The PDK used here is ASAP7 with modified .lib files: the timing, capacitance and power values were changed, while the .lef, .gds and wire RC files are unchanged. All results below are for the modified .lib, and differ from what the original PDK gives.

**src/rtl/response_router.sv**
```systemverilog
// Return-path router: in-order tag FIFO of requester IDs plus a
// one-entry output register steering memory responses to requesters.
module response_router #(
    parameter int NUM_REQUESTERS = 9,
    parameter int DATA_WIDTH     = 32,
    parameter int DEPTH          = 8,
    parameter int ID_W           = $clog2(NUM_REQUESTERS)
) (
    input  logic                       clk,
    input  logic                       rst,
    input  logic                       req_fire,
    input  logic [ID_W-1:0]            req_id,
    input  logic                       mem_rsp_valid,
    input  logic [DATA_WIDTH-1:0]      mem_rsp_data,
    output logic                       mem_rsp_ready,
    output logic [NUM_REQUESTERS-1:0]  rsp_valid,
    output logic [DATA_WIDTH-1:0]      rsp_data,
    input  logic [NUM_REQUESTERS-1:0]  rsp_ready,
    output logic [$clog2(DEPTH+1)-1:0] outstanding,
    output logic                       tag_full,
    output logic                       tag_empty,
    output logic                       err_overflow,
    output logic                       err_orphan,
    output logic                       err_bad_id
);
    localparam int PW = $clog2(DEPTH);
    localparam int CW = $clog2(DEPTH + 1);
    localparam logic [ID_W:0] NR = (ID_W + 1)'(NUM_REQUESTERS);

    logic [ID_W-1:0]       r_tags [DEPTH];
    logic [PW-1:0]         r_wptr;
    logic [PW-1:0]         r_rptr;
    logic [CW-1:0]         r_count;
    logic                  r_out_valid;
    logic [ID_W-1:0]       r_out_id;
    logic [DATA_WIDTH-1:0] r_out_data;
    logic                  r_err_overflow;
    logic                  r_err_orphan;
    logic                  r_err_bad_id;

    logic                      w_empty;
    logic                      w_full;
    logic                      w_id_ok;
    logic                      w_sel_ready;
    logic [NUM_REQUESTERS-1:0] w_onehot;
    logic                      w_deliver;
    logic                      w_ready;
    logic                      w_accept;
    logic                      w_pop;
    logic                      w_orphan;
    logic                      w_push;
    logic                      w_overflow;
    logic                      w_bad_clear;

    assign w_empty = (r_count == '0);
    assign w_full  = (r_count == CW'(DEPTH));
    assign w_id_ok = ({1'b0, r_out_id} < NR);

    // Decode the held ID without indexing past the ready/valid vectors.
    always_comb begin
        w_onehot    = '0;
        w_sel_ready = 1'b0;
        for (int i = 0; i < NUM_REQUESTERS; i++) begin
            if (r_out_id == ID_W'(i)) begin
                w_onehot[i] = 1'b1;
                w_sel_ready = rsp_ready[i];
            end
        end
    end

    assign w_deliver   = r_out_valid && w_sel_ready;
    assign w_ready     = w_empty || !r_out_valid || w_deliver;
    assign w_accept    = mem_rsp_valid && w_ready;
    assign w_pop       = w_accept && !w_empty;
    assign w_orphan    = w_accept && w_empty;
    assign w_push      = req_fire && (!w_full || w_pop);
    assign w_overflow  = req_fire && w_full && !w_pop;
    assign w_bad_clear = r_out_valid && !w_id_ok;

    always_ff @(posedge clk) begin
        if (w_push) begin
            r_tags[r_wptr] <= req_id;
        end
    end

    always_ff @(posedge clk) begin
        if (rst) begin
            r_wptr         <= '0;
            r_rptr         <= '0;
            r_count        <= '0;
            r_out_valid    <= 1'b0;
            r_out_id       <= '0;
            r_out_data     <= '0;
            r_err_overflow <= 1'b0;
            r_err_orphan   <= 1'b0;
            r_err_bad_id   <= 1'b0;
        end else begin
            if (w_push) begin
                r_wptr <= r_wptr + PW'(1);
            end
            if (w_pop) begin
                r_rptr <= r_rptr + PW'(1);
            end
            if (w_push && !w_pop) begin
                r_count <= r_count + CW'(1);
            end else if (w_pop && !w_push) begin
                r_count <= r_count - CW'(1);
            end
            // A new load takes priority over freeing the slot.
            if (w_pop) begin
                r_out_valid <= 1'b1;
                r_out_id    <= r_tags[r_rptr];
                r_out_data  <= mem_rsp_data;
            end else if (w_deliver || w_bad_clear) begin
                r_out_valid <= 1'b0;
            end
            if (w_overflow) begin
                r_err_overflow <= 1'b1;
            end
            if (w_orphan) begin
                r_err_orphan <= 1'b1;
            end
            if (w_bad_clear) begin
                r_err_bad_id <= 1'b1;
            end
        end
    end

    assign mem_rsp_ready = w_ready;
    assign rsp_valid     = (r_out_valid && w_id_ok) ? w_onehot : '0;
    assign rsp_data      = r_out_data;
    assign outstanding   = r_count;
    assign tag_full      = w_full;
    assign tag_empty     = w_empty;
    assign err_overflow  = r_err_overflow;
    assign err_orphan    = r_err_orphan;
    assign err_bad_id    = r_err_bad_id;

endmodule
```
**config.mk**
```make
export PLATFORM = asap7
export DESIGN_NAME = response_router
export DESIGN_NICKNAME = d
export VERILOG_FILES = /design/src/rtl/response_router.sv
export SDC_FILE = /design/constraint.sdc
export NUM_CORES = 1
export LEC_CHECK = 0
export ABC_AREA = 0
export BUFFER_PORTS_ARGS = -buffer_cell BUFx4_ASAP7_75t_R
export CAP_MARGIN = 20
export CORE_MARGIN = 1
export CORE_UTILIZATION = 46
export CORNER = TC
export CTS_CLUSTER_SIZE = 40
export DETAILED_ROUTE_END_ITERATION = 16
export GPL_ROUTABILITY_DRIVEN = 0
export GPL_TIMING_DRIVEN = 1
export HOLD_SLACK_MARGIN = 6.0
export PLACE_DENSITY_LB_ADDON = 0.1
export SYNTH_ARGS = -nofsm -noshare
export SYNTH_HDL_FRONTEND = slang
export SYNTH_SLANG_ARGS = --single-unit
export TC_NLDM_LIB_FILES = /design/modified/asap7sc7p5t_AO_RVT_TT_nldm_211120.lib /design/modified/asap7sc7p5t_INVBUF_RVT_TT_nldm_220122.lib /design/modified/asap7sc7p5t_OA_RVT_TT_nldm_211120.lib /design/modified/asap7sc7p5t_SIMPLE_RVT_TT_nldm_211120.lib /design/modified/asap7sc7p5t_SEQ_RVT_TT_nldm_220123.lib
export TNS_END_PERCENT = 20
```
**constraint.sdc**
```tcl
# times in ps, capacitances in fF
create_clock -name clk -period 1150 [get_ports clk]
set_clock_uncertainty 20 [all_clocks]
set_input_delay 230 -clock clk [delete_from_list [all_inputs] [get_ports clk]]
set_output_delay 230 -clock clk [all_outputs]
set_load 1 [all_outputs]
```
**asap7_excerpts/config.mk**
```make
# Some lines of asap7/config.mk
# The design's config.mk overrides what is set with ?=.
export DONT_USE_CELLS          = *x1p*_ASAP7* *xp*_ASAP7*
export DONT_USE_CELLS          += SDF* ICG*
export IO_PLACER_H             ?= M4
export IO_PLACER_V             ?= M5
export PLACE_DENSITY ?= 0.60
export MIN_ROUTING_LAYER       ?= M2
export MIN_CLK_ROUTING_LAYER   ?= M4
export MAX_ROUTING_LAYER       ?= M7
```
**asap7_excerpts/tech.lef**
```lef
# Some lines of asap7/lef/asap7_tech_1x_201209.lef
LAYER M2
  TYPE ROUTING ;
  DIRECTION HORIZONTAL ;
  WIDTH 0.018 ;
  PITCH 0.045 0.036 ;
END M2
LAYER M3
  TYPE ROUTING ;
  DIRECTION VERTICAL ;
  PITCH 0.036 ;
  WIDTH 0.018 ;
END M3
LAYER M4
  TYPE ROUTING ;
  DIRECTION HORIZONTAL ;
  PITCH 0.048 ;
  WIDTH 0.024 ;
END M4
LAYER M5
  TYPE ROUTING ;
  DIRECTION VERTICAL ;
  PITCH 0.048 ;
  WIDTH 0.024 ;
END M5
LAYER M6
  TYPE ROUTING ;
  DIRECTION HORIZONTAL ;
  PITCH 0.064 ;
  WIDTH 0.032 ;
END M6
LAYER M7
  TYPE ROUTING ;
  DIRECTION VERTICAL ;
  PITCH 0.064 ;
  WIDTH 0.032 ;
  TYPE ROUTING ;
  DIRECTION VERTICAL ;
END M7
# Some lines of asap7/lef/asap7sc7p5t_28_R_1x_220121a.lef
SITE asap7sc7p5t
  CLASS CORE ;
  SIZE 0.054 BY 0.270 ;
END asap7sc7p5t
```
**asap7_excerpts/setRC.tcl**
```tcl
# Some lines of asap7/setRC.tcl
# Resistance in kohm and capacitance in fF, per um of wire. Final timing uses extracted values instead.
set_layer_rc -layer M2 -resistance 4.62311E-02 -capacitance 1.84542E-01
set_layer_rc -layer M3 -resistance 3.63251E-02 -capacitance 1.53955E-01
set_layer_rc -layer M4 -resistance 2.03083E-02 -capacitance 1.89434E-01
set_layer_rc -layer M5 -resistance 1.93005E-02 -capacitance 1.71593E-01
set_layer_rc -layer M6 -resistance 1.18619E-02 -capacitance 1.76146E-01
set_layer_rc -layer M7 -resistance 1.25311E-02 -capacitance 1.47030E-01
set_wire_rc -signal -resistance 3.23151E-02 -capacitance 1.73323E-01
set_wire_rc -clock -resistance 5.13971E-02 -capacitance 1.44549E-01
```
**asap7_excerpts/modified/cells.lib**
```liberty
/* modified .lib (not the original values) */
/* Excerpt of the modified library that the flow read. It holds, for a selection of cell families,
   the type with the most total area after synthesis. It also covers part of the worst setup path
   after layout. Some of that path's arcs have their delay table, with only the index points near
   the path's slews and loads. Of an arc's conditions, only those that set its delay on the path are
   kept. Further tables are examples, with their first few index points only. All files have the
   units and conditions of the first. Everything else is left out. */
/* /design/modified/asap7sc7p5t_AO_RVT_TT_nldm_211120.lib (modified) */
library (asap7sc7p5t_AO_RVT_TT_nldm_211120) {
  delay_model : table_lookup;
  capacitive_load_unit (1,ff);
  leakage_power_unit : "1pW";
  time_unit : "1ps";
  voltage_unit : "1V";
  input_threshold_pct_fall : 50;
  input_threshold_pct_rise : 50;
  nom_voltage : 0.7;
  output_threshold_pct_fall : 50;
  output_threshold_pct_rise : 50;
  slew_lower_threshold_pct_fall : 10;
  slew_lower_threshold_pct_rise : 10;
  slew_upper_threshold_pct_fall : 90;
  slew_upper_threshold_pct_rise : 90;
  lu_table_template (delay_template_7x7_x1) {
    variable_1 : input_net_transition;
    variable_2 : total_output_net_capacitance;
  }
  cell (AO21x1_ASAP7_75t_R) {
    area : 0.08748;
    pin (Y) {
      direction : output;
      function : "(A1 * A2) + (B)";
      timing () {
        related_pin : "B";
        timing_sense : positive_unate;
        timing_type : combinational;
        when : "(!A1 * A2)";
        cell_fall (delay_template_7x7_x1) {
          index_1 ("10, 20");
          index_2 ("0.72, 1.44, 2.88");
          values ( \
            "28.0142, 31.8896, 38.5742", \
            "31.2641, 35.1137, 41.8094" \
          );
        }
      }
    }
    pin (A1) {
      direction : input;
      capacitance : 0.533784;
    }
    pin (A2) {
      direction : input;
      capacitance : 0.547219;
    }
    pin (B) {
      direction : input;
      capacitance : 0.547908;
    }
  }
  cell (AO21x2_ASAP7_75t_R) {
    area : 0.10206;
    leakage_power () {
      value : 294.158;
    }
    pin (Y) {
      direction : output;
      function : "(A1 * A2) + (B)";
      timing () {
        related_pin : "A1";
        timing_sense : positive_unate;
        timing_type : combinational;
        cell_fall (delay_template_7x7_x1) {
          index_1 ("5, 10, 20, 40");
          index_2 ("11.52, 23.04");
          values ( \
            "55.3601, 79.5463", \
            "57.156, 81.3382", \
            "61.3438, 85.5297", \
            "69.2846, 93.4362" \
          );
        }
      }
    }
    pin (A1) {
      direction : input;
      capacitance : 0.534085;
    }
    pin (A2) {
      direction : input;
      capacitance : 0.548928;
    }
    pin (B) {
      direction : input;
      capacitance : 0.549548;
    }
  }
}
/* /design/modified/asap7sc7p5t_INVBUF_RVT_TT_nldm_220122.lib (modified) */
library (asap7sc7p5t_INVBUF_RVT_TT_nldm_211120) {
  lu_table_template (delay_template_7x7_x1) {
    variable_1 : input_net_transition;
    variable_2 : total_output_net_capacitance;
  }
  power_lut_template (power_template_7x7_x1) {
    variable_1 : input_transition_time;
    variable_2 : total_output_net_capacitance;
  }
  cell (BUFx3_ASAP7_75t_R) {
    area : 0.08748;
    leakage_power () {
      value : 394.947;
    }
    pin (Y) {
      direction : output;
      function : "A";
    }
    pin (A) {
      direction : input;
      capacitance : 0.459601;
    }
  }
  cell (BUFx4_ASAP7_75t_R) {
    area : 0.10206;
    pin (Y) {
      direction : output;
      function : "A";
      timing () {
        related_pin : "A";
        timing_sense : positive_unate;
        timing_type : combinational;
        cell_fall (delay_template_7x7_x1) {
          index_1 ("5, 10, 20, 40");
          index_2 ("2.88, 5.76, 11.52");
          values ( \
            "22.8238, 25.9962, 31.1626", \
            "24.2679, 27.4218, 32.5891", \
            "27.3811, 30.5459, 35.7156", \
            "33.8531, 37.014, 42.1746" \
          );
        }
      }
    }
    pin (A) {
      direction : input;
      capacitance : 0.393288;
    }
  }
  cell (INVx1_ASAP7_75t_R) {
    area : 0.04374;
    leakage_power () {
      value : 99.2481;
    }
    pin (Y) {
      direction : output;
      function : "!A";
      timing () {
        related_pin : "A";
        timing_sense : negative_unate;
        timing_type : combinational;
        cell_rise (delay_template_7x7_x1) {
          index_1 ("5, 10, 20");
          index_2 ("0.72, 1.44, 2.88");
          values ( \
            "6.28551, 8.95554, 14.1737", \
            "7.91642, 10.5705, 15.7547", \
            "10.5498, 13.8944, 19.2598" \
          );
        }
      }
      internal_power () {
        related_pin : "A";
        rise_power (power_template_7x7_x1) {
          index_1 ("5, 10");
          index_2 ("0.72, 1.44");
          values ( \
            "0.10334, 0.106043", \
            "0.0988014, 0.101352" \
          );
        }
      }
    }
    pin (A) {
      direction : input;
      capacitance : 0.43395;
    }
  }
}
/* /design/modified/asap7sc7p5t_OA_RVT_TT_nldm_211120.lib (modified) */
library (asap7sc7p5t_OA_RVT_TT_nldm_211120) {
  lu_table_template (delay_template_7x7_x1) {
    variable_1 : input_net_transition;
    variable_2 : total_output_net_capacitance;
  }
  power_lut_template (power_template_7x7_x1) {
    variable_1 : input_transition_time;
    variable_2 : total_output_net_capacitance;
  }
  cell (OA211x2_ASAP7_75t_R) {
    area : 0.11664;
    leakage_power () {
      value : 248.76;
    }
    pin (Y) {
      direction : output;
      function : "(A1 * B * C) + (A2 * B * C)";
      timing () {
        related_pin : "A1";
        timing_sense : positive_unate;
        timing_type : combinational;
        cell_rise (delay_template_7x7_x1) {
          index_1 ("5, 10, 20");
          index_2 ("1.44, 2.88, 5.76");
          values ( \
            "25.2677, 29.289, 36.0028", \
            "26.6211, 30.6473, 37.3532", \
            "29.5938, 33.6056, 40.2917" \
          );
        }
      }
      internal_power () {
        related_pin : "C";
        when : "(!A1 * A2 * B)";
        rise_power (power_template_7x7_x1) {
          index_1 ("5, 10, 20");
          index_2 ("1.44, 2.88");
          values ( \
            "0.120418, 0.124373", \
            "0.119156, 0.123201", \
            "0.118258, 0.121992" \
          );
        }
      }
    }
    pin (A1) {
      direction : input;
      capacitance : 0.42464;
    }
    pin (A2) {
      direction : input;
      capacitance : 0.44971;
    }
    pin (B) {
      direction : input;
      capacitance : 0.342616;
    }
    pin (C) {
      direction : input;
      capacitance : 0.351875;
    }
  }
}
/* /design/modified/asap7sc7p5t_SIMPLE_RVT_TT_nldm_211120.lib (modified) */
library (asap7sc7p5t_SIMPLE_RVT_TT_nldm_211120) {
  lu_table_template (delay_template_7x7_x1) {
    variable_1 : input_net_transition;
    variable_2 : total_output_net_capacitance;
  }
  cell (AND3x1_ASAP7_75t_R) {
    area : 0.08748;
    leakage_power () {
      value : 210.588;
    }
    pin (Y) {
      direction : output;
      function : "(A * B * C)";
      timing () {
        related_pin : "C";
        timing_sense : positive_unate;
        timing_type : combinational;
        cell_fall (delay_template_7x7_x1) {
          index_1 ("5, 10, 20");
          index_2 ("0.72, 1.44, 2.88");
          values ( \
            "17.8094, 20.9696, 26.7182", \
            "19.96, 23.109, 28.8743", \
            "23.9758, 27.1156, 32.8944" \
          );
        }
      }
    }
    pin (A) {
      direction : input;
      capacitance : 0.53078;
    }
    pin (B) {
      direction : input;
      capacitance : 0.497714;
    }
    pin (C) {
      direction : input;
      capacitance : 0.497061;
    }
  }
  cell (FAx1_ASAP7_75t_R) {
    area : 0.20412;
    leakage_power () {
      value : 379.818;
    }
    pin (CON) {
      direction : output;
      function : "(!A * !B) + (!A * !CI) + (!B * !CI)";
      timing () {
        related_pin : "A";
        timing_sense : negative_unate;
        timing_type : combinational;
        cell_rise (delay_template_7x7_x1) {
          index_1 ("5, 10");
          index_2 ("0.72, 1.44");
          values ( \
            "20.4008, 26.3852", \
            "22.1001, 28.1417" \
          );
        }
      }
    }
    pin (SN) {
      direction : output;
      function : "(A * B * !CI) + (A * !B * CI) + (!A * B * CI) + (!A * !B * !CI)";
    }
    pin (A) {
      direction : input;
      capacitance : 1.37022;
    }
    pin (B) {
      direction : input;
      capacitance : 1.49753;
    }
    pin (CI) {
      direction : input;
      capacitance : 1.12084;
    }
  }
  cell (NAND2x1_ASAP7_75t_R) {
    area : 0.08748;
    leakage_power () {
      value : 218.965;
    }
    pin (Y) {
      direction : output;
      function : "(!A) + (!B)";
      timing () {
        related_pin : "A";
        timing_sense : negative_unate;
        timing_type : combinational;
        cell_rise (delay_template_7x7_x1) {
          index_1 ("5, 10, 20");
          index_2 ("0.72, 1.44, 2.88");
          values ( \
            "11.1035, 14.2752, 20.4614", \
            "12.939, 16.2148, 22.3803", \
            "16.8532, 20.0673, 26.3093" \
          );
        }
      }
    }
    pin (A) {
      direction : input;
      capacitance : 0.722834;
    }
    pin (B) {
      direction : input;
      capacitance : 0.722942;
    }
  }
  cell (NOR2x1_ASAP7_75t_R) {
    area : 0.08748;
    leakage_power () {
      value : 197.771;
    }
    pin (Y) {
      direction : output;
      function : "(!A * !B)";
      timing () {
        related_pin : "A";
        timing_sense : negative_unate;
        timing_type : combinational;
        cell_rise (delay_template_7x7_x1) {
          index_1 ("5, 10");
          index_2 ("0.72, 1.44, 2.88");
          values ( \
            "12.4398, 16.2004, 23.6087", \
            "14.4552, 18.2454, 25.6922" \
          );
        }
      }
    }
    pin (A) {
      direction : input;
      capacitance : 0.75102;
    }
    pin (B) {
      direction : input;
      capacitance : 0.762885;
    }
  }
  cell (OR2x2_ASAP7_75t_R) {
    area : 0.08748;
    leakage_power () {
      value : 195.242;
    }
    pin (Y) {
      direction : output;
      function : "(A) + (B)";
      timing () {
        related_pin : "B";
        timing_sense : positive_unate;
        timing_type : combinational;
        cell_fall (delay_template_7x7_x1) {
          index_1 ("40, 80");
          index_2 ("1.44, 2.88");
          values ( \
            "31.2701, 34.5374", \
            "39.1557, 42.5688" \
          );
        }
      }
    }
    pin (A) {
      direction : input;
      capacitance : 0.405374;
    }
    pin (B) {
      direction : input;
      capacitance : 0.416611;
    }
  }
  cell (OR4x1_ASAP7_75t_R) {
    area : 0.10206;
    pin (Y) {
      direction : output;
      function : "(A) + (B) + (C) + (D)";
      timing () {
        related_pin : "C";
        timing_sense : positive_unate;
        timing_type : combinational;
        cell_fall (delay_template_7x7_x1) {
          index_1 ("5, 10");
          index_2 ("0.72, 1.44");
          values ( \
            "33.8147, 37.6348", \
            "34.8008, 38.6272" \
          );
        }
      }
    }
    pin (A) {
      direction : input;
      capacitance : 0.47694;
    }
    pin (B) {
      direction : input;
      capacitance : 0.441484;
    }
    pin (C) {
      direction : input;
      capacitance : 0.438222;
    }
    pin (D) {
      direction : input;
      capacitance : 0.453786;
    }
  }
  cell (XNOR2x2_ASAP7_75t_R) {
    area : 0.16038;
    leakage_power () {
      value : 397.382;
    }
    pin (Y) {
      direction : output;
      function : "(A * B) + (!A * !B)";
      timing () {
        related_pin : "A";
        timing_sense : positive_unate;
        timing_type : combinational;
        when : "B";
        cell_rise (delay_template_7x7_x1) {
          index_1 ("5, 10, 20");
          index_2 ("1.44, 2.88, 5.76");
          values ( \
            "18.769, 21.9366, 27.3763", \
            "19.7586, 22.9258, 28.3665", \
            "21.6855, 24.8422, 30.2627" \
          );
        }
      }
    }
    pin (A) {
      direction : input;
      capacitance : 0.807304;
    }
    pin (B) {
      direction : input;
      capacitance : 0.780489;
    }
  }
}
/* /design/modified/asap7sc7p5t_SEQ_RVT_TT_nldm_220123.lib (modified) */
library (asap7sc7p5t_SEQ_RVT_TT_nldm_220123) {
  lu_table_template (delay_template_7x7) {
    variable_1 : input_net_transition;
    variable_2 : total_output_net_capacitance;
  }
  power_lut_template (passive_power_template_7x1) {
    variable_1 : input_transition_time;
  }
  cell (DFFHQNx1_ASAP7_75t_R) {
    area : 0.2916;
    leakage_power () {
      value : 353.795;
    }
    pin (QN) {
      direction : output;
      function : "IQN";
      timing () {
        related_pin : "CLK";
        timing_sense : non_unate;
        timing_type : rising_edge;
        cell_rise (delay_template_7x7) {
          index_1 ("5, 10");
          index_2 ("0.72, 1.44, 2.88");
          values ( \
            "34.2265, 37.7837, 43.5773", \
            "35.4862, 39.0475, 44.8423" \
          );
        }
      }
    }
    pin (CLK) {
      direction : input;
      capacitance : 0.370294;
      internal_power () {
        when : "(!D * !QN)";
        fall_power (passive_power_template_7x1) {
          index_1 ("5, 10, 20");
          values ( \
            "0.372994, 0.370763, 0.366929" \
          );
        }
      }
    }
    pin (D) {
      direction : input;
      capacitance : 0.435881;
    }
    ff (IQN,IQNN) {
      clocked_on : "CLK";
      next_state : "!D";
    }
  }
}
```
The following results are with the modified .lib, not the original.
* Yosys cells after proc, flatten, opt, wreduce, memory -nomap -nowiden
Memories as Yosys holds them, arrays and structs flattened. A register that Yosys moved wholly into a read port is not among the register bits.
Index checks and enable logic that the tools add are counted.
** Storage, ports and cells
- Logic and storage cells :: 73
- Memories :: 1
- Flip-flop bits (word level) :: 46
- Bits in writable memories :: 32
- Input bits :: 49
- Output and inout port bits :: 51
** Cells by class
- Add/sub/neg operators :: 4
- Multiplexer cells :: 25
- Order comparisons :: 1
- Reduce and logical (&&, ||, !) cells :: 25
- Equal/unequal tests :: 9
** Memory list
- r_tags :: words 8, width 4, read ports 1, clocked after memory_dff 1, wr ports 1, RTL line 30 : logic [ID_W-1:0] r_tags [DEPTH];
** Operator list (count)
- 2-to-1 mux 1 bit :: 22
- equality test 4 x 3 -> 1 bit, second input constant :: 4
- logical AND 1 bit :: 11
- 2-to-1 mux 9 bit :: 1
- equality test 4 x 2 -> 1 bit, second input constant :: 2
- equality test 4 bit, second input constant :: 2
- logical NOT 4 bit :: 2
- 2-to-1 mux 4 bit :: 2
- adder 3 x 1 -> 3 bit, second input constant :: 2
- logical NOT 1 bit :: 6
- adder 4 x 1 -> 4 bit, second input constant :: 1
- equality test 4 x 1 -> 1 bit, second input constant :: 1
- logical OR 1 bit :: 4
- < comparator 4 bit, second input constant :: 1
- nonzero test 2 bit :: 2
- subtractor 4 x 1 -> 4 bit, second input constant :: 1

* Longest topological paths before layout
- Depth in word-level cells :: 20
- Mapped depth :: 13
- Gate-level depth less buffers :: 11

* Worst setup path after synthesis
OpenSTA, ideal clock, no wires.
- Kind :: input port to output port
- Start point :: input rsp_ready[0]
- End point :: output mem_rsp_ready
- Path slack :: 471.7 ps
- Required time :: 900.0 ps
- Stages :: 8
- Arrival time :: 428.3 ps
- Path through :: AND3x1 -> AO21x1 -> AND3x1 -> OR4x1 -> AO21x2 -> BUFx3 -> OR2x2 -> BUFx3
** Between the ends
- Longest elaborated chain between the ends :: 11
** RTL lines
- start: declaration :: RTL line 18 : input logic [NUM_REQUESTERS-1:0] rsp_ready,
- 2-to-1 mux 1 bit (9 in series) :: RTL line 64 : if (r_out_id == ID_W'(i)) begin
- logical AND 1 bit :: RTL line 71 : assign w_deliver = r_out_valid && w_sel_ready;
- logical OR 1 bit :: RTL line 72 : assign w_ready = w_empty || !r_out_valid || w_deliver;
- end: declaration :: RTL line 15 : output logic mem_rsp_ready,
No other way between the ends.

* Worst setup path in the final report
Same ends and word-level chain as after synthesis.

* Use of the excerpt's cells after synthesis
** Instances and area
- DFFHQNx1 :: count 82, area 23.911 um^2
- OA211x2 :: count 61, area 7.115 um^2
- INVx1 :: count 72, area 3.149 um^2
- OR2x2 :: count 36, area 3.149 um^2
- BUFx3 :: count 33, area 2.887 um^2
- NOR2x1 :: count 31, area 2.712 um^2
- AO21x2 :: count 23, area 2.347 um^2
- AND3x1 :: count 24, area 2.100 um^2
- NAND2x1 :: count 21, area 1.837 um^2
- AO21x1 :: count 19, area 1.662 um^2
- XNOR2x2 :: count 3, area 0.481 um^2
- FAx1 :: count 1, area 0.204 um^2
- OR4x1 :: count 1, area 0.102 um^2
- other types (20) :: count 107, area 10.833 um^2
- all cells :: count 514, area 62.490 um^2

* Slew, load and delay along the final worst setup path
Loads are pin plus wire capacitance. Wire resistance can move a delay away from a plain table lookup.
** Launch
- Kind :: input port to output port
- Arrival at the input port :: 230.0 ps
** Arc by arc
- BUFx4 :: arc A to Y, transitions fall to fall, wire delay to the input 0.0 ps, slew at the input 0.1 ps, load 0.60 fF, cell delay 18.9 ps, output arrival 248.9 ps
- AND3x1 :: arc C to Y, transitions fall to fall, wire delay to the input 0.1 ps, slew at the input 8.2 ps, load 0.60 fF, cell delay 18.6 ps, output arrival 267.6 ps
- AO21x1 :: arc B to Y, transitions fall to fall, wire delay to the input 0.0 ps, slew at the input 10.3 ps, load 0.68 fF, cell delay 27.9 ps, output arrival 295.5 ps
- AND3x1 :: arc C to Y, transitions fall to fall, wire delay to the input 0.1 ps, slew at the input 12.4 ps, load 0.51 fF, cell delay 20.0 ps, output arrival 315.6 ps
- OR4x1 :: arc C to Y, transitions fall to fall, wire delay to the input 0.0 ps, slew at the input 9.0 ps, load 1.05 fF, cell delay 36.3 ps, output arrival 351.9 ps
- AO21x2 :: arc A1 to Y, transitions fall to fall, wire delay to the input 0.2 ps, slew at the input 15.4 ps, load 12.06 fF, cell delay 57.7 ps, output arrival 409.8 ps
- OR2x2 :: arc B to Y, transitions fall to fall, wire delay to the input 5.1 ps, slew at the input 65.7 ps, load 1.54 fF, cell delay 36.5 ps, output arrival 451.5 ps
- BUFx4 :: arc A to Y, transitions fall to fall, wire delay to the input 0.1 ps, slew at the input 12.4 ps, load 1.43 fF, cell delay 23.4 ps, output arrival 475.0 ps
** At the end point
- Arrival time :: 475.1 ps
- Required time :: 900.0 ps
- Path slack :: 424.9 ps

The following results are with the modified .lib, not the original.
==> results_tabular.tex <==
\begin{tabular}{lr}
\hline
Metric & Value \\
\hline
\multicolumn{2}{l}{\textbf{Status}} \\
Run status & finished clean \\
\multicolumn{2}{l}{\textbf{Timing}} \\
Setup TNS & 0 ps \\
Final Hold Vio Count & 0 \\
Pin slew with the least headroom to its limit & about 270 ps \\
Number of setup violations in the final report & 0 \\
Number of pins exceeding their max-slew limit in the final report & 0 \\
Portion of the clock cycle consumed by the worst path in the final layout & 63.1\% \\
Setup repair after global routing missed its margin & false \\
Worst slew slack as a fraction of its limit & $\sim$15\% \\
Achievable frequency & roughly 1400 MHz \\
Minimum clock period & just over 700 ps \\
\multicolumn{2}{l}{\textbf{Clocking}} \\
Clock transition at the register clock pins on the worst setup and hold paths after CTS & a little over 20 ps \\
Total setup buffers inserted after CTS & 0 \\
Number of CTS-inserted buffers & 9 \\
Post-CTS Hold Buffers & 0 \\
Number of clock sinks & $\sim$80 \\
Count of instances resized after the clock tree is built & 0 \\
TritonCTS clock tree & done \\
Later-pin clock latency in the skew report & 52 ps \\
Root Buffer Master & BUFx4\_ASAP7\_75t\_R \\
Number of levels in the clock H-tree & 3 \\
Maximum buffer depth of the clock tree & 2 \\
\multicolumn{2}{l}{\textbf{Die}} \\
Effective utilization at floorplan & about 47\% \\
Height of the die & 13.7 µm \\
Width of the chip & about 14 µm \\
Standard-cell row count & 42 \\
Total die area & approximately 190 µm² \\
Core outline area & around 130 µm² \\
Count of pins on the block boundary & 100 \\
\multicolumn{2}{l}{\textbf{Placed design}} \\
HPWL after detailed placement & about 830 µm \\
Count of buffers from port buffering & 99 \\
Post-DP Area & roughly 68 µm² \\
\multicolumn{2}{l}{\textbf{Finish}} \\
Layout filler cell count & between 700 and 800 \\
Antenna Diode Count & 0 \\
Final Net Count & between 500 and 600 \\
Most common cell after layout, fill and taps aside & BUFx4\_ASAP7\_75t\_R \\
Post-Layout Inst Area & slightly above 70 µm² \\
Most used cells in the layout excluding fill and tap cells & BUFx4\_ASAP7\_75t\_R, DFFHQNx1\_ASAP7\_75t\_R, INVx1\_ASAP7\_75t\_R \\
Ratio of cells with drive above 1 in the final layout & between 40\% and 50\% \\
Layout Area Growth over Synthesis & 12.6\% \\
\multicolumn{2}{l}{\textbf{Synth}} \\
Gate count of the mapped netlist & $\sim$500 \\
Simple-gate area share of the yosys netlist & between 20\% and 30\% \\
Total number of yosys warnings & 1 \\
Number of different library cells in the post-synthesis netlist & 33 \\
Post-synthesis net count & 564 \\
Synth Area per Inst & around 0.12 µm² \\
Post-synth design cell area & between 60 and 70 µm² \\
Yosys reg bits & just over 80 \\
Largest family of logic cells by synthesized area & compound AO/OA/AOI/OAI gates \\
Synthesized-area fraction occupied by xor and xnor cells & 0.770\% \\
Part of the Yosys area used for sequential elements & a little under two fifths \\
Arithmetic-cell share of the synthesized area counting full adders, half adders and majority gates & less than 1\% \\
Compound-gate portion of the synthesized area & 22.8\% \\
\multicolumn{2}{l}{\textbf{Routing}} \\
ANT nets after route & 0 \\
Post-detailed-route via-to-cell ratio & roughly 6.6 \\
Detailed-route wire length & $\sim$1200 µm \\
Number of remaining DRC errors & 0 \\
M4 wirelength from detailed routing & between 100 and 150 µm \\
Overall via count from detail\_route & 4205 \\
Average routed wire per standard cell & 1.86 µm \\
Routed wl M3 & slightly above 500 µm \\
Iteration count of the initial detailed-routing pass & 4 \\
Number of DRC violations after detailed-routing iteration 0 & 93 \\
Wl on M2 & just over 500 µm \\
Top Metal Used & M5 \\
\multicolumn{2}{l}{\textbf{Critical path}} \\
Data arrival time of the critical path & 475 ps \\
Worst setup path category & input pin to output pin \\
CP startpoint & rsp\_ready[0] \\
Critical-path maximum fanout & 17 \\
Number of cells on the worst reg-to-reg path & 11 \\
End of the critical path & mem\_rsp\_ready \\
Reg-to-reg startpoint & r\_out\_id[0] \\
FF-to-FF setup slack & 612 ps \\
Startpoint Class & input pin \\
Critical path data required time & $\sim$900 ps \\
Critical path capture point type & output pin \\
Worst reg2reg path endpoint & outstanding[2] \\
\multicolumn{2}{l}{\textbf{Min path}} \\
Path class of the lowest-slack min-delay path & register to register \\
\multicolumn{2}{l}{\textbf{Global routing}} \\
Largest net degree at the start of global routing & 45 \\
First-pass GRT wire length & between 1500 and 2000 µm \\
Global Route Usage Sum & 7.83\% \\
Final global-route overflow total & 0 \\
Number of global-route vias before repair & around 3800 \\
\multicolumn{2}{l}{\textbf{Pwr}} \\
Leak & 117 nW \\
Tot Pwr & 0.302 mW \\
Peak supply drop & between 1.5 and 2 mV \\
Power density relative to cell area & about 4300 nW/µm² \\
\multicolumn{2}{l}{\textbf{Job}} \\
Number of violations of the max-capacitance limit & 0 \\
\hline
\end{tabular}
[sequential cells by signal, summed over array words and instances (netlist names)]
signal / cells
outstanding: 4
r_out_id: 4
err_overflow: 1
err_bad_id: 1
rsp_data: 32
r_wptr: 3
r_tags: 32
r_out_valid: 1
err_orphan: 1
r_rptr: 3
[metal layers]
layer	global-route usage, %	vias to the layer above
M7	0	-
M6	0	0
M5	3.22	0
M4	2.43	59
M3	14.0	233
M2	18.9	2202
M1	-	1711
[worst min-delay path by stage]
stage                     startpoint    endpoint  slack (ps)  depth (start not counted)
after floorplan           err_bad_id  err_bad_id          21                          1
after detailed placement  err_bad_id  err_bad_id          23                          1
after global placement    err_bad_id  err_bad_id          22                          1
final                     err_bad_id  err_bad_id          22                          1
after CTS                 err_bad_id  err_bad_id          23                          1
after global routing      err_bad_id  err_bad_id          25                          1
[cell usage after synthesis]
cell type	n	area share (%)
INVx2_ASAP7_75t_R	1	0.093
OAI21x1_ASAP7_75t_R	3	0.56
AO32x1_ASAP7_75t_R	1	0.19
OR2x2_ASAP7_75t_R	36	5.0
AO21x2_ASAP7_75t_R	23	3.8
XNOR2x2_ASAP7_75t_R	3	0.77
AND2x2_ASAP7_75t_R	9	1.3
NAND3x1_ASAP7_75t_R	1	0.26
NAND2x2_ASAP7_75t_R	1	0.23
AO21x1_ASAP7_75t_R	19	2.7
OR4x1_ASAP7_75t_R	1	0.16
AOI211x1_ASAP7_75t_R	2	0.56
NOR2x1_ASAP7_75t_R	31	4.3
AND5x1_ASAP7_75t_R	2	0.37
BUFx4f_ASAP7_75t_R	7	1.3
AO22x1_ASAP7_75t_R	1	0.21
AND4x1_ASAP7_75t_R	3	0.49
BUFx3_ASAP7_75t_R	33	4.6
OA21x2_ASAP7_75t_R	8	1.3
DFFHQNx1_ASAP7_75t_R	82	38
AOI221x1_ASAP7_75t_R	2	0.65
BUFx2_ASAP7_75t_R	32	3.7
INVx1_ASAP7_75t_R	72	5.0
NOR2x2_ASAP7_75t_R	1	0.23
AND3x1_ASAP7_75t_R	24	3.4
NOR3x1_ASAP7_75t_R	2	0.51
NAND2x1_ASAP7_75t_R	21	2.9
FAx1_ASAP7_75t_R	1	0.33
AND2x4_ASAP7_75t_R	1	0.23
AOI21x1_ASAP7_75t_R	8	1.5
OR3x1_ASAP7_75t_R	16	2.2
BUFx6f_ASAP7_75t_R	6	1.4
OA211x2_ASAP7_75t_R	61	11
[worst max-delay path, cell delays in order]
cell and delay [ps]:
BUFx4_ASAP7_75t_R 19, AND3x1_ASAP7_75t_R 19, AO21x1_ASAP7_75t_R 28, AND3x1_ASAP7_75t_R 20, OR4x1_ASAP7_75t_R 36, AO21x2_ASAP7_75t_R 58
OR2x2_ASAP7_75t_R 37, BUFx4_ASAP7_75t_R 23
[metrics by stage]
stage               std cells  hold slack [ps]  util [%]  setup slack, ps
floorplan                 514             21.2         -              472
global placement          619             22.5      51.7              429
detailed placement        619             22.8      51.7              428
CTS                       635             22.8      53.5              427
global route              635             25.4      53.5              419
finish                    635             22.0      53.5              425
[logic make-up after synthesis]
| kind of cell | count (synthesis) |
|---|---|
| buffers and inverters | 151 |
| AND/OR/NAND/NOR | 149 |
| AO/OA/AOI/OAI | 128 |
| flip-flops | 82 |
| XOR/XNOR | 3 |
| adder cells (fa/ha/maj) | 1 |
[layout make-up]
type                    instances  area (µm²)  area share [%]
well taps                      84        2.45            3.48
clock buffers                  12        1.91            2.71
multi-input cells             281        28.5            40.4
repair buffers                 99        10.1            14.4
clock inverters                 4       0.350           0.497
flip-flops and latches         82        23.9            34.0
inverters                      73        3.21            4.56
[power breakdown]
group	internal (mW)	switching [mW]
logic	0.0753	0.0699
clock network	0.0193	0.0253
registers	0.0926	0.0200
total	0.187	0.115
(Power assumes the default switching activity.)
